**src/rtl/mem_port_arbiter_pkg.sv**
```systemverilog
// Shared types for the memory port arbiter: bus widths, requester IDs and the response tag.
package mem_port_arbiter_pkg;

    localparam int SIZE_ADDR    = 16;
    localparam int SIZE_DATA    = 32;
    localparam int SIZE_ARB_TAG = 3;

    typedef enum logic [1:0] {
        ARB_NONE = 2'b00,
        ARB_IF   = 2'b01,
        ARB_MA   = 2'b10,
        ARB_DBG  = 2'b11
    } arb_owner_e;

    typedef struct packed {
        arb_owner_e owner;
        logic       is_read;
    } arb_tag_t;

endpackage

```
**src/rtl/mem_rsp_pipe.sv**
```systemverilog
// Per-port response tag delay line: carries {owner, is_read} from grant to read-data return.
module mem_rsp_pipe
    import mem_port_arbiter_pkg::*;
#(
    parameter int RD_LAT = 1
) (
    input  logic     iw_clk,
    input  logic     iw_rst,
    input  arb_tag_t load_tag,
    output arb_tag_t tail_tag
);

    arb_tag_t stage [RD_LAT];

    always_ff @(posedge iw_clk or posedge iw_rst) begin
        if (iw_rst) begin
            for (int i = 0; i < RD_LAT; i++) stage[i] <= '0;
        end else begin
            stage[0] <= load_tag;
            for (int i = 1; i < RD_LAT; i++) stage[i] <= stage[i-1];
        end
    end

    assign tail_tag = stage[RD_LAT-1];

endmodule

```
**src/rtl/mem_port_arbiter.sv**
```systemverilog
// Shares two memory ports between IF, MA and DBG; owns the port phase bit and routes read data back.
// Handshake: a requester raises req with its fields stable; gnt (same cycle) accepts it, otherwise it holds.
module mem_port_arbiter
    import mem_port_arbiter_pkg::*;
#(
    parameter int STARVE_LIMIT = 8,
    parameter int RD_LAT       = 1,
    localparam int CNT_W       = $clog2(STARVE_LIMIT + 1)
) (
    input  logic                 iw_clk,
    input  logic                 iw_rst,
    input  logic                 iw_if_req,
    input  logic [SIZE_ADDR-1:0] iw_if_addr,
    output logic                 ow_if_gnt,
    output logic                 ow_if_rvalid,
    output logic [SIZE_DATA-1:0] ow_if_rdata,
    input  logic                 iw_ma_req,
    input  logic                 iw_ma_we,
    input  logic [SIZE_ADDR-1:0] iw_ma_addr,
    input  logic [SIZE_DATA-1:0] iw_ma_wdata,
    output logic                 ow_ma_gnt,
    output logic                 ow_ma_rvalid,
    output logic [SIZE_DATA-1:0] ow_ma_rdata,
    input  logic                 iw_dbg_req,
    input  logic                 iw_dbg_we,
    input  logic [SIZE_ADDR-1:0] iw_dbg_addr,
    input  logic [SIZE_DATA-1:0] iw_dbg_wdata,
    output logic                 ow_dbg_gnt,
    output logic                 ow_dbg_rvalid,
    output logic [SIZE_DATA-1:0] ow_dbg_rdata,
    output logic                 ow_mp,
    output logic [CNT_W-1:0]     ow_starve_cnt,
    output logic [1:0]           ow_mem_en,
    output logic [1:0]           ow_mem_we,
    output logic [SIZE_ADDR-1:0] ow_mem_addr0,
    output logic [SIZE_ADDR-1:0] ow_mem_addr1,
    output logic [SIZE_DATA-1:0] ow_mem_wdata0,
    output logic [SIZE_DATA-1:0] ow_mem_wdata1,
    input  logic [SIZE_DATA-1:0] iw_mem_rdata0,
    input  logic [SIZE_DATA-1:0] iw_mem_rdata1
);

    logic             mp;
    logic [CNT_W-1:0] starve_cnt;
    logic             force_dbg;
    arb_owner_e       pm_own, po_own, own0, own1;
    arb_tag_t         load0, load1, tail0, tail1;

    function automatic logic owner_we(arb_owner_e own, logic ma_we, logic dbg_we);
        case (own)
            ARB_MA:  return ma_we;
            ARB_DBG: return dbg_we;
            default: return 1'b0;
        endcase
    endfunction

    function automatic logic [SIZE_ADDR-1:0] owner_addr(arb_owner_e own, logic [SIZE_ADDR-1:0] if_a,
                                                        logic [SIZE_ADDR-1:0] ma_a,
                                                        logic [SIZE_ADDR-1:0] dbg_a);
        case (own)
            ARB_IF:  return if_a;
            ARB_MA:  return ma_a;
            ARB_DBG: return dbg_a;
            default: return '0;
        endcase
    endfunction

    function automatic logic [SIZE_DATA-1:0] owner_wdata(arb_owner_e own, logic [SIZE_DATA-1:0] ma_d,
                                                         logic [SIZE_DATA-1:0] dbg_d);
        case (own)
            ARB_MA:  return ma_d;
            ARB_DBG: return dbg_d;
            default: return '0;
        endcase
    endfunction

    // po is decided first so DBG lands there when both ports are free.
    always_comb begin
        pm_own    = ARB_NONE;
        po_own    = ARB_NONE;
        force_dbg = (starve_cnt == CNT_W'(STARVE_LIMIT)) && iw_dbg_req;
        if (!iw_rst) begin
            if (iw_if_req && !force_dbg) po_own = ARB_IF;
            else if (iw_dbg_req)         po_own = ARB_DBG;
            if (iw_ma_req)                               pm_own = ARB_MA;
            else if (iw_dbg_req && po_own != ARB_DBG)    pm_own = ARB_DBG;
            if (pm_own != ARB_NONE && po_own != ARB_NONE &&
                owner_addr(pm_own, iw_if_addr, iw_ma_addr, iw_dbg_addr) ==
                owner_addr(po_own, iw_if_addr, iw_ma_addr, iw_dbg_addr)) begin
                if (owner_we(pm_own, iw_ma_we, iw_dbg_we))      po_own = ARB_NONE;
                else if (owner_we(po_own, iw_ma_we, iw_dbg_we)) pm_own = ARB_NONE;
            end
        end
    end

    assign own0 = mp ? pm_own : po_own;
    assign own1 = mp ? po_own : pm_own;

    assign ow_if_gnt  = (po_own == ARB_IF);
    assign ow_ma_gnt  = (pm_own == ARB_MA);
    assign ow_dbg_gnt = (pm_own == ARB_DBG) || (po_own == ARB_DBG);

    assign ow_mem_en     = {own1 != ARB_NONE, own0 != ARB_NONE};
    assign ow_mem_we     = {owner_we(own1, iw_ma_we, iw_dbg_we), owner_we(own0, iw_ma_we, iw_dbg_we)};
    assign ow_mem_addr0  = owner_addr(own0, iw_if_addr, iw_ma_addr, iw_dbg_addr);
    assign ow_mem_addr1  = owner_addr(own1, iw_if_addr, iw_ma_addr, iw_dbg_addr);
    assign ow_mem_wdata0 = owner_wdata(own0, iw_ma_wdata, iw_dbg_wdata);
    assign ow_mem_wdata1 = owner_wdata(own1, iw_ma_wdata, iw_dbg_wdata);

    always_ff @(posedge iw_clk or posedge iw_rst) begin
        if (iw_rst) begin
            mp         <= 1'b0;
            starve_cnt <= '0;
        end else begin
            mp <= ~mp;
            if (!iw_dbg_req || ow_dbg_gnt)                starve_cnt <= '0;
            else if (starve_cnt != CNT_W'(STARVE_LIMIT)) starve_cnt <= starve_cnt + 1'b1;
        end
    end

    assign ow_mp         = mp;
    assign ow_starve_cnt = starve_cnt;

    always_comb begin
        load0.owner   = own0;
        load0.is_read = (own0 != ARB_NONE) && !ow_mem_we[0];
        load1.owner   = own1;
        load1.is_read = (own1 != ARB_NONE) && !ow_mem_we[1];
    end

    mem_rsp_pipe #(.RD_LAT(RD_LAT)) u_pipe0 (.iw_clk(iw_clk), .iw_rst(iw_rst), .load_tag(load0), .tail_tag(tail0));
    mem_rsp_pipe #(.RD_LAT(RD_LAT)) u_pipe1 (.iw_clk(iw_clk), .iw_rst(iw_rst), .load_tag(load1), .tail_tag(tail1));

    // A requester owns at most one tail per cycle, so the two hits are exclusive.
    always_comb begin
        ow_if_rvalid  = 1'b0;
        ow_ma_rvalid  = 1'b0;
        ow_dbg_rvalid = 1'b0;
        ow_if_rdata   = '0;
        ow_ma_rdata   = '0;
        ow_dbg_rdata  = '0;
        if (tail0.is_read) begin
            case (tail0.owner)
                ARB_IF:  begin ow_if_rvalid  = 1'b1; ow_if_rdata  = iw_mem_rdata0; end
                ARB_MA:  begin ow_ma_rvalid  = 1'b1; ow_ma_rdata  = iw_mem_rdata0; end
                ARB_DBG: begin ow_dbg_rvalid = 1'b1; ow_dbg_rdata = iw_mem_rdata0; end
                default: ;
            endcase
        end
        if (tail1.is_read) begin
            case (tail1.owner)
                ARB_IF:  begin ow_if_rvalid  = 1'b1; ow_if_rdata  = iw_mem_rdata1; end
                ARB_MA:  begin ow_ma_rvalid  = 1'b1; ow_ma_rdata  = iw_mem_rdata1; end
                ARB_DBG: begin ow_dbg_rvalid = 1'b1; ow_dbg_rdata = iw_mem_rdata1; end
                default: ;
            endcase
        end
    end

endmodule

```
**config.mk**
```make
export PLATFORM = asap7
export DESIGN_NAME = mem_port_arbiter
export DESIGN_NICKNAME = d
export VERILOG_FILES = /design/src/rtl/mem_port_arbiter_pkg.sv /design/src/rtl/mem_rsp_pipe.sv /design/src/rtl/mem_port_arbiter.sv
export SDC_FILE = /design/constraint.sdc
export NUM_CORES = 1
export LEC_CHECK = 0
export CAP_MARGIN = 10
export CORE_MARGIN = 1
export CORE_UTILIZATION = 40
export CORNER = BC
export DETAILED_ROUTE_END_ITERATION = 6
export DONT_BUFFER_PORTS = 1
export GPL_TIMING_DRIVEN = 0
export PLACE_DENSITY = 0.55
export SLEW_MARGIN = 25
export SYNTH_ARGS = -nofsm -noshare
export SYNTH_HDL_FRONTEND = slang
export SYNTH_SLANG_ARGS = --single-unit
```
**constraint.sdc**
```tcl
# times in ps, capacitances in fF
create_clock -name iw_clk -period 530 [get_ports iw_clk]
set_clock_uncertainty 20 [all_clocks]
set_input_delay 79.5 -clock iw_clk [delete_from_list [all_inputs] [get_ports iw_clk]]
set_output_delay 79.5 -clock iw_clk [all_outputs]
set_load 3 [all_outputs]
```
==> results of run 1 <==
==> flip-flops by register name, indices dropped and copies added, names as in the netlist <==
| signal | flops |
|---|---|
| u_pipe0.tail_tag | 3 |
| ow_starve_cnt | 4 |
| u_pipe1.tail_tag | 3 |
| ow_mp | 1 |
==> worst register-to-register path, delay by kind of cell, from the launching register on <==
family | cells | stage delay [ps]
buffers and inverters | 3 | 60
AOI/OAI and AO/OA | 4 | 83
and+or+nand+nor | 6 | 155
DFF | 1 | 58
==> synthesized netlist by cell type, drive strengths merged <==
cell type | instances | share of area
BUF | 72 | 0.084
OR3 | 8 | 0.0093
NOR3 | 3 | 0.0064
NAND2 | 36 | 0.043
AOI21 | 6 | 0.0093
INV | 24 | 0.015
AO21 | 26 | 0.030
AOI221 | 3 | 0.0081
OR2 | 6 | 0.0070
XOR2 | 2 | 0.0043
AND5 | 4 | 0.0062
OR5 | 4 | 0.0062
AND3 | 49 | 0.057
OA211 | 7 | 0.011
TIEHI | 1 | 0.00058
OAI22 | 5 | 0.0097
DFFASRHQN | 11 | 0.055
OA31 | 1 | 0.0029
NOR2 | 7 | 0.0097
AO32 | 7 | 0.011
OA21 | 85 | 0.12
AO31 | 2 | 0.0062
OAI21 | 2 | 0.0031
OA22 | 3 | 0.0058
AO22 | 99 | 0.17
AND2 | 162 | 0.19
AND4 | 8 | 0.011
AO221 | 33 | 0.064
NAND3 | 1 | 0.0021
OR4 | 8 | 0.011
AOI22 | 5 | 0.0097
AOI211 | 2 | 0.0047
OA221 | 1 | 0.0031
XNOR2 | 7 | 0.015
==> layout make-up <==
| type | instances | area [um2] |
|---|---|---|
| multi-input combinational | 592 | 63.6 |
| sequential | 11 | 4.17 |
| fill | 1014 | 105 |
| buffer | 72 | 6.30 |
| timing repair buffer | 1 | 0.0875 |
| tie | 11 | 0.481 |
| tap | 100 | 2.92 |
| clock buffer | 4 | 0.539 |
| inverter | 24 | 1.11 |
==> power by group <==
part / switching [uW] / total, uW / internal, uW
clock network: 10.9 / 37.0 / 26.1
registers: 1.94 / 25.5 / 23.6
logic: 88.5 / 164 / 75.1
total: 101 / 226 / 125
==> per-layer routing <==
layer,vias up,routed length [um]
M2,3823,791
M3,787,1220
M5,0,274
M7,-,0
M6,0,0
M1,2637,-
M4,265,546
==> worst paths after layout <==
path | from | to | slack, ps
max in group asynchronous | iw_rst | ow_starve_cnt[0]$_DFFE_PP0P_ | 447
min in group asynchronous | iw_rst | u_pipe1.tail_tag[0]$_DFF_PP0_ | 29
worst max register to register | ow_starve_cnt[1]$_DFFE_PP0P_ | u_pipe0.tail_tag[0]$_DFF_PP0_ | 140
worst max-delay path | ow_starve_cnt[1]$_DFFE_PP0P_ | ow_mem_addr0[7] | 11
worst min-delay path | ow_mp$_DFF_PP0_ | ow_mp$_DFF_PP0_ | 22
worst min register to register | ow_mp$_DFF_PP0_ | ow_mp$_DFF_PP0_ | 22
==> cells by family after synthesis <==
group	Yosys count	share of synthesized area
and+or+nand+nor	296	0.360
AOI/OAI and AO/OA	287	0.467
buffers and inverters	96	0.0985
DFF	11	0.0554
xor gates and xnor gates	9	0.0192
other	1	0.000582
==> through the flow <==
step	setup WS, ps	utilization	power, uW	hold slack [ps]	area, um2
after detailed placement	21.9	0.426	189	24.2	78.6
after global placement	23.2	0.426	188	23.5	78.6
final	11.2	0.429	226	21.8	79.2
after CTS	10.7	0.429	226	21.6	79.1
after global routing	2.05	0.429	233	23.8	79.2
after floorplan	58.3	-	173	19.3	75.7
==> impl_metrics.yaml, run 1 <==
clock_network:
  cts_root_buf: "BUFx4"
  clock-sinks: 11
  clock_latency_ps: 36
  numCtsBuffers: 3
  post_cts_resized: 0
  cts.path.max_buffers: 2
  cts_tree: "done"
  cts_setup_buffers: 0
  cts-htree-levels: 1
  cts_hold_buf: 0
  clk_pin_slew_ps: 12
sta:
  slew-limit-headroom: 0.754
  clock.fmax_mhz: 1930
  tightest_slew_ps: 78.8
  fin_crit_ps: 519
  rsz0062_at_grt: "false"
  finalCritPeriodShare: 0.979
  setup-tns-final_ps: 0
  finalHoldViolCount: 0
  slew_violations: 0
  finalSetupViolations: 0
routing:
  routed_wl_um: 2830
  drt-vias-per-instance: 9.22
  drc: 0
  ant_nets: 0
  dr.pass1.iters: 4
  drt-initial-drc-count: 223
  wl_per_cell_um: 3.47
  vias: 7512
grt:
  track_usage: 0.127
  busiest_layer: "M3"
  grt_start_max_net_pins: 14
  use_m3: 0.251
  grt_pass1_vias: 7074
  grt_use_m2: 0.231
  m4_usage: 0.0832
  grt_overflow_total: 0
  grt_pass1_wl_um: 4010
cells_and_area:
  area_growth_pct: 5.29
  drive_above_1_share: 0.503
  final_cell_mix: "AND2x2, AO22x1, OA21x2, AND3x1, BUFx2"
  final_common_cell: "AND2x2"
  diodes: 0
  final_cells: 815
  num-nets-final: 899
critical_path:
  slowest_delay_ps: 58
  crit_path_end_kind: "primary output"
  cp_top_family: "simple AND/OR/NAND/NOR gates"
  crit_fanout: 10
  crit_type: "reg2out"
  worstPathCellList: "NAND2x2, OA31x2, BUFx6f, AND3x1, NOR3x1, OR5x1, OR3x1, OR5x1, AO32x1, BUFx6f, NOR2x2, BUFx3, AO221x1"
  start_kind: "register"
  critPathRequiredTime_ps: 431
  path_buf_inv: 3
  reg2regPathDepth: 13
  arrival_ps: 419
  cp_num_cells: 13
  slowest_stage: "DFFASRHQNx1"
synthesis:
  yosys_warnings: 1
  synth_cells: 700
  synth-seq-area-share: 0.0554
  avgSynthCellArea_um2: 0.107
  synth.distinct_cells: 42
  ys_seq_elements: 11
  synth_area_um2: 75.2
floorplanning:
  io_pins: 390
  start_util: 0.408
  die_h_um: 15.7
  num_rows: 50
  core_um2: 184
  die_area_um2: 247
  die_w_um: 15.7
worst_hold_path:
  hold_path_depth: 0
  min_path_type: "reg2reg"
run_status:
  outcome: "finished, final reports clean"
power:
  leakagePower_uw: 0.0532
  power_density_nw_per_um2: 2860
  vdd_drop_max_mv: 0.774
placement:
  dp_hpwl_um: 2340
  place_inst: 810
  place.gp.congestion: 0.610
  portBuffers: 0
run:
  drv_cap: 0
(Power assumes the default switching activity.)
==> run 2, diff against run 1 <==
==> constraint.sdc (replaced) <==
# times in ps, capacitances in fF
create_clock -name iw_clk -period 660 [get_ports iw_clk]
set_clock_uncertainty 20 [all_clocks]
set_input_delay 33 -clock iw_clk [delete_from_list [all_inputs] [get_ports iw_clk]]
set_output_delay 33 -clock iw_clk [all_outputs]
set_load 3 [all_outputs]
==> run 2 against run 1 <==
Cell area rose by 0.53%; clock-buffer cell count unchanged; sequential power shrank 19%; worst hold slack worse by 21 ps; via count increased by 0.88%; first-iteration DRC count shrank 11%; highest routed layer unchanged.
==> impl_metrics.yaml, run 2 (synthesized netlist as in run 1, its figures left out) <==
run_status:
  outcome: "finished, final reports clean"
clock_network:
  clock-sinks: 11
  clk_pin_slew_ps: 12
  cts.path.max_buffers: 2
  cts-htree-levels: 1
  numCtsBuffers: 3
  cts_root_buf: "BUFx4"
  clock_latency_ps: 36
  cts_tree: "done"
critical_path:
  start_kind: "register"
  critPathRequiredTime_ps: 607
  timing.rr.start: "ow_starve_cnt[0]$_DFFE_PP0P_"
  crit_type: "reg2out"
  crit_start: "ow_starve_cnt[0]$_DFFE_PP0P_"
  crit_fanout: 10
  slowest_stage: "DFFASRHQNx1"
  cp_top_family: "simple AND/OR/NAND/NOR gates"
  rrSetupSlack_ps: 246
  arrival_ps: 425
  crit_path_end_kind: "primary output"
  worstPathCellList: "NAND2x2, OA31x2, BUFx6f, AND3x1, NOR3x1, OR5x1, OR3x1, OR5x1, AO32x1, BUFx6f, NOR2x2, BUFx3, AO221x1"
  slowest_delay_ps: 61
  path_buf_inv: 3
floorplanning:
  core_um2: 184
  io_pins: 390
  die_w_um: 15.7
  die_area_um2: 247
  num_rows: 50
  start_util: 0.408
  die_h_um: 15.7
worst_hold_path:
  hp-start: "iw_dbg_we"
  min_path_type: "in2reg"
routing:
  wl_per_cell_um: 3.47
  drc: 0
  drt-vias-per-instance: 9.23
  dr.pass1.iters: 4
  vias: 7578
  routed_wl_um: 2850
  drt-initial-drc-count: 199
  ant_nets: 0
cells_and_area:
  final_area_um2: 79.6
  final_common_cell: "AND2x2"
  num-nets-final: 905
  n_fill_cell: 1013
  final_cell_mix: "AND2x2, AO22x1, OA21x2, BUFx2, AND3x1"
  area_growth_pct: 5.85
  diodes: 0
  drive_above_1_share: 0.508
  largest_reg_flops: 4
  finish.utilization: 0.432
sta:
  slew-limit-headroom: 0.830
  finalSetupViolations: 0
  slew_violations: 0
  setup_ws_ps: 182
  finalCritPeriodShare: 0.724
  rsz0062_at_grt: "false"
  finalHoldViolCount: 0
  setup-tns-final_ps: 0
  tightest_slew_ps: 54.4
  whs_ps: 0.338
  clock.fmax_mhz: 2090
  fin_crit_ps: 478
placement:
  dp_hpwl_um: 2340
  place.gp.congestion: 0.610
  place_area_um2: 78.6
  post-place-ws_ps: 228
  portBuffers: 0
power:
  leakagePower_uw: 0.0534
  vdd_drop_max_mv: 0.625
  power_density_nw_per_um2: 2300
grt:
  grt_pass1_wl_um: 4030
  grt_pass1_vias: 7115
  track_usage: 0.127
  grt_overflow_total: 0
  grt_start_max_net_pins: 12
run:
  drv_cap: 0
## run 2: changes by cell type in the layout (fill, tap and decap cells not counted)
cell	change
BUFx2	+7
BUFx3	-1
## run 2: power by group
group	internal (uW)	switching [uW]
clock network	21.0	8.86
registers	18.9	1.69
logic	60.9	71.5
total	101	82.0
## run 2: final timing paths
check,depth (start not counted),to
hold / removal,3,u_pipe0.tail_tag[0]$_DFF_PP0_
setup reg to reg,15,u_pipe1.tail_tag[0]$_DFF_PP0_
min in group asynchronous,3,u_pipe1.tail_tag[2]$_DFF_PP0_
setup / recovery,13,ow_mem_addr0[5]
max in group asynchronous,3,ow_starve_cnt[3]$_DFFE_PP0P_
hold reg to reg,0,ow_mp$_DFF_PP0_
## run 2: routing by layer
layer | vias up | track usage | wire length [um]
M7 | - | 0 | 0
M6 | 0 | 0 | 0
M5 | 0 | 0.0568 | 277
M4 | 267 | 0.0842 | 533
M3 | 798 | 0.252 | 1220
M2 | 3864 | 0.232 | 812
M1 | 2649 | - | -
## run 2: layout make-up
| class | instances | area, um2 | area share |
|---|---|---|---|
| Tap cell | 100 | 2.92 | 0.0366 |
| Timing Repair Buffer | 7 | 0.510 | 0.00641 |
| Sequential cell | 11 | 4.17 | 0.0524 |
| Buffer | 72 | 6.30 | 0.0791 |
| Multi-Input combinational cell | 592 | 63.6 | 0.799 |
| Inverter | 24 | 1.11 | 0.0139 |
| Clock buffer | 4 | 0.539 | 0.00678 |
| Tie cell | 11 | 0.481 | 0.00604 |
## run 2: tightest hold or removal path: cells and delay by family
| kind | cells | cell delay (ps) |
|---|---|---|
| compound gates | 2 | 21 |
| buf+inv | 1 | 13 |
## run 2: metrics by stage
stage	instances	power, uW
2_1_floorplan	710	139
3_3_place_gp	810	151
3_5_place_dp	810	152
4_1_cts	821	183
5_1_grt	821	188
6_report	821	183
## run 2: repair_timing
action,CTS,global route
setup buffers,0,0
hold buffers,7,0
gates resized for setup,0,0
hold endpoints to repair,13,0
==> run 3, diff against run 2 <==
--- a/config.mk
+++ b/config.mk
@@ -5,6 +5,7 @@
 export SDC_FILE = /design/constraint.sdc
 export NUM_CORES = 1
 export LEC_CHECK = 0
+export ABC_AREA = 1
 export CAP_MARGIN = 10
 export CORE_MARGIN = 1
 export CORE_UTILIZATION = 40
@@ -12,7 +13,7 @@
 export DETAILED_ROUTE_END_ITERATION = 6
 export DONT_BUFFER_PORTS = 1
 export GPL_TIMING_DRIVEN = 0
-export PLACE_DENSITY = 0.55
+export PLACE_DENSITY = 0.57
 export SLEW_MARGIN = 25
 export SYNTH_ARGS = -nofsm -noshare
 export SYNTH_HDL_FRONTEND = slang
==> constraint.sdc (replaced) <==
# times in ps, capacitances in fF
create_clock -name iw_clk -period 400 [get_ports iw_clk]
set_clock_uncertainty 20 [all_clocks]
set_input_delay 20 -clock iw_clk [delete_from_list [all_inputs] [get_ports iw_clk]]
set_output_delay 20 -clock iw_clk [all_outputs]
set_load 3 [all_outputs]
==> run 3 against run 2 <==
The run now ends with negative setup slack unresolved; area after synthesis is 2.7% higher; non-clock buffer count is 33 higher; cell count is 2.3% higher; global-route usage is 0.88 points lower; combinational power is 83% higher; via count is 3.8% lower; worst setup slack worse by 190 ps; register-to-register slack worse by 240 ps; power is 69% higher; largest cell class unchanged.
==> impl_metrics.yaml, run 3 <==
run_status:
  outcome: "finished with violations"
  violations: "negative setup slack"
critical_path:
  crit_path_end_kind: "primary output"
  reg2regPathDepth: 21
  crit_type: "reg2out"
  start_kind: "register"
  rrSetupSlack_ps: 7
  r2r-end: "u_pipe1.tail_tag[0]$_DFF_PP0_"
  arrival_ps: 372
  crit_end: "ow_mem_wdata1[19]"
  crit_start: "ow_starve_cnt[3]$_DFFE_PP0P_"
  crit_fanout: 10
  timing.rr.start: "ow_starve_cnt[3]$_DFFE_PP0P_"
  critPathRequiredTime_ps: 360
power:
  swShare: 0.558
  power_density_nw_per_um2: 3590
  p_seq_frac: 0.108
  p_comb_frac: 0.780
  p_sw_uw: 172
  leakagePower_uw: 0.0536
  vdd_drop_max_mv: 1.03
  clockPowerShare: 0.113
  p_int_uw: 137
grt:
  grt_pass1_vias: 6890
  grt_overflow_total: 0
  grt_pass1_wl_um: 3840
  grt_start_max_net_pins: 12
  track_usage: 0.118
floorplanning:
  num_rows: 51
  start_util: 0.406
  die_w_um: 15.9
  io_pins: 390
  core_um2: 190
  die_area_um2: 253
  die_h_um: 15.9
sta:
  finalHoldViolCount: 0
  tightest_slew_ps: 41.8
  setup-tns-final_ps: -749
  slew_violations: 0
  rsz0062_at_grt: "true"
  finalSetupViolations: 95
  clock.fmax_mhz: 2430
  fin_crit_ps: 412
  setup_ws_ps: -12.3
  finalCritPeriodShare: 1.03
  slew-limit-headroom: 0.869
synthesis:
  ys_seq_elements: 11
  synthTopCellsByCount: "INVx1, NAND3x1, AO32x1"
  netlist_top_cells_area: "NAND3x1, AO32x1, OAI22x1"
  synth_area_um2: 77.2
  synth_most_common_cell: "INVx1"
  async_reset_ff_frac: 1.00
  yosys.area.top_type: "NAND3x1"
  synth-seq-area-share: 0.0540
  synthFlopType: "DFFASRHQNx1"
  synth_cells: 682
  yosys.area.top_type_share: 0.216
  avgSynthCellArea_um2: 0.113
  synth.distinct_cells: 32
  yosys_warnings: 1
routing:
  wl_per_cell_um: 3.19
  ant_nets: 0
  drc: 0
  routed_wl_um: 2680
  drt-vias-per-instance: 8.68
  dr.pass1.iters: 6
  vias: 7293
  drt-initial-drc-count: 127
cells_and_area:
  largest_reg_flops: 4
  area_growth_pct: 11.3
  final_cells: 840
  final_cell_mix: "INVx1, NAND3x1, AO32x1, OAI22x1, NAND2x1"
  num-nets-final: 922
  diodes: 0
  final_common_cell: "INVx1"
  drive_above_1_share: 0.230
placement:
  post-place-ws_ps: -20.4
  place_inst: 794
  place.gp.congestion: 0.585
  dp_hpwl_um: 2170
  portBuffers: 0
clock_network:
  clock_latency_ps: 36
  clk_pin_slew_ps: 12
  cts.path.max_buffers: 2
  clock-sinks: 11
  cts-htree-levels: 1
  cts_tree: "done"
  numCtsBuffers: 3
  cts_root_buf: "BUFx4"
worst_hold_path:
  min_path_type: "in2async"
run:
  drv_cap: 0
run 3: changes by cell type in the layout (fill, tap and decap cells not counted), sizes merged, moves of 22 or more:
cell,delta
AND2,-148
NAND3,+104
AO22,-99
AO32,+93
INV,+93
OA21,-81
OAI22,+69
AND3,-45
NAND2,+41
NOR2,+38
AO221,-33
BUF,+33
AO21,-22
run 3: cell type report:
type                       count  area (um2)
timing repair buffer          42        4.26
tie                           11       0.481
buffer                        70        7.67
tap                          102        2.97
clock buffer                   4       0.379
sequential                    11        4.17
multi-input combinational    483        60.9
fill                         997         104
inverter                     117        5.22
run 3: how the worst min path moves through the flow:
| stage | start | to | slack, ps | cells after the start |
|---|---|---|---|---|
| 6_report | iw_rst | ow_mp$_DFF_PP0_ | 6 | 4 |
| 5_1_grt | iw_rst | ow_mp$_DFF_PP0_ | 8 | 4 |
| 4_1_cts | iw_rst | ow_starve_cnt[2]$_DFFE_PP0P_ | 6 | 4 |
| 3_5_place_dp | ow_mp$_DFF_PP0_ | ow_mp$_DFF_PP0_ | 10 | 0 |
| 3_3_place_gp | iw_rst | ow_mp$_DFF_PP0_ | 9 | 1 |
| 2_1_floorplan | iw_rst | ow_mp$_DFF_PP0_ | 4 | 1 |
run 3: through the flow:
stage	cell area, um2	util	power, uW	hold slack (ps)
global route	86.0	0.452	319	8.24
floorplan	77.7	-	235	3.59
finish	86.0	0.452	309	5.83
detailed placement	80.7	0.424	256	9.75
global placement	80.7	0.424	255	9.47
CTS	86.0	0.452	310	6.35
run 3: power by group through the flow:
stage | Sequential [uW] | Clock [uW] | Combinational [uW]
after floorplan | 34.1 | 0 | 201
after global routing | 33.4 | 36.5 | 249
final | 33.3 | 34.8 | 241
after global placement | 34.3 | 0 | 220
after CTS | 33.3 | 35.3 | 241
after detailed placement | 34.3 | 0 | 222
run 3: cells by family (layout without fill, tap and decap cells):
logic type             after synthesis  after routing  share of synthesized area
XOR/XNOR                             8              8                     0.0166
other                                1             11                   0.000566
AND/OR/NAND/NOR                    255            255                      0.410
buffers and inverters              187            233                      0.160
AO/OA/AOI/OAI                      220            220                      0.359
flip-flops                          11             11                     0.0540
run 3: routing by layer:
layer | vias to the layer above | GRT usage | wire length, um
M7 | - | 0 | 1
M6 | 2 | 0 | 0
M5 | 2 | 0.0510 | 250
M4 | 225 | 0.0627 | 465
M3 | 785 | 0.237 | 1190
M2 | 3706 | 0.228 | 765
M1 | 2573 | - | -
run 3: repair_timing:
item                                   in CTS  in global routing
gates cloned                                5                  0
gates resized for setup                    33                  0
hold buffers                               10                  0
pin swaps                                  45                  1
setup endpoints to repair                 100                101
setup buffers                              27                  0
endpoints found under the hold margin      17                  0
run 3: worst max-delay path, stage by stage (launching register included):
cell	delay [ps]
DFFASRHQNx1	47
INVx2	16
NAND2x1	12
NOR2x1	10
OAI21x1	13
BUFx3	26
OAI22x1	19
NOR2x1	12
AOI21x1	8
NAND2x1	11
NOR3x1	21
NAND3x1	25
AOI21x1	13
NOR2x2	16
BUFx6f	20
NAND2x2	14
BUFx6f	20
OAI22x1	20
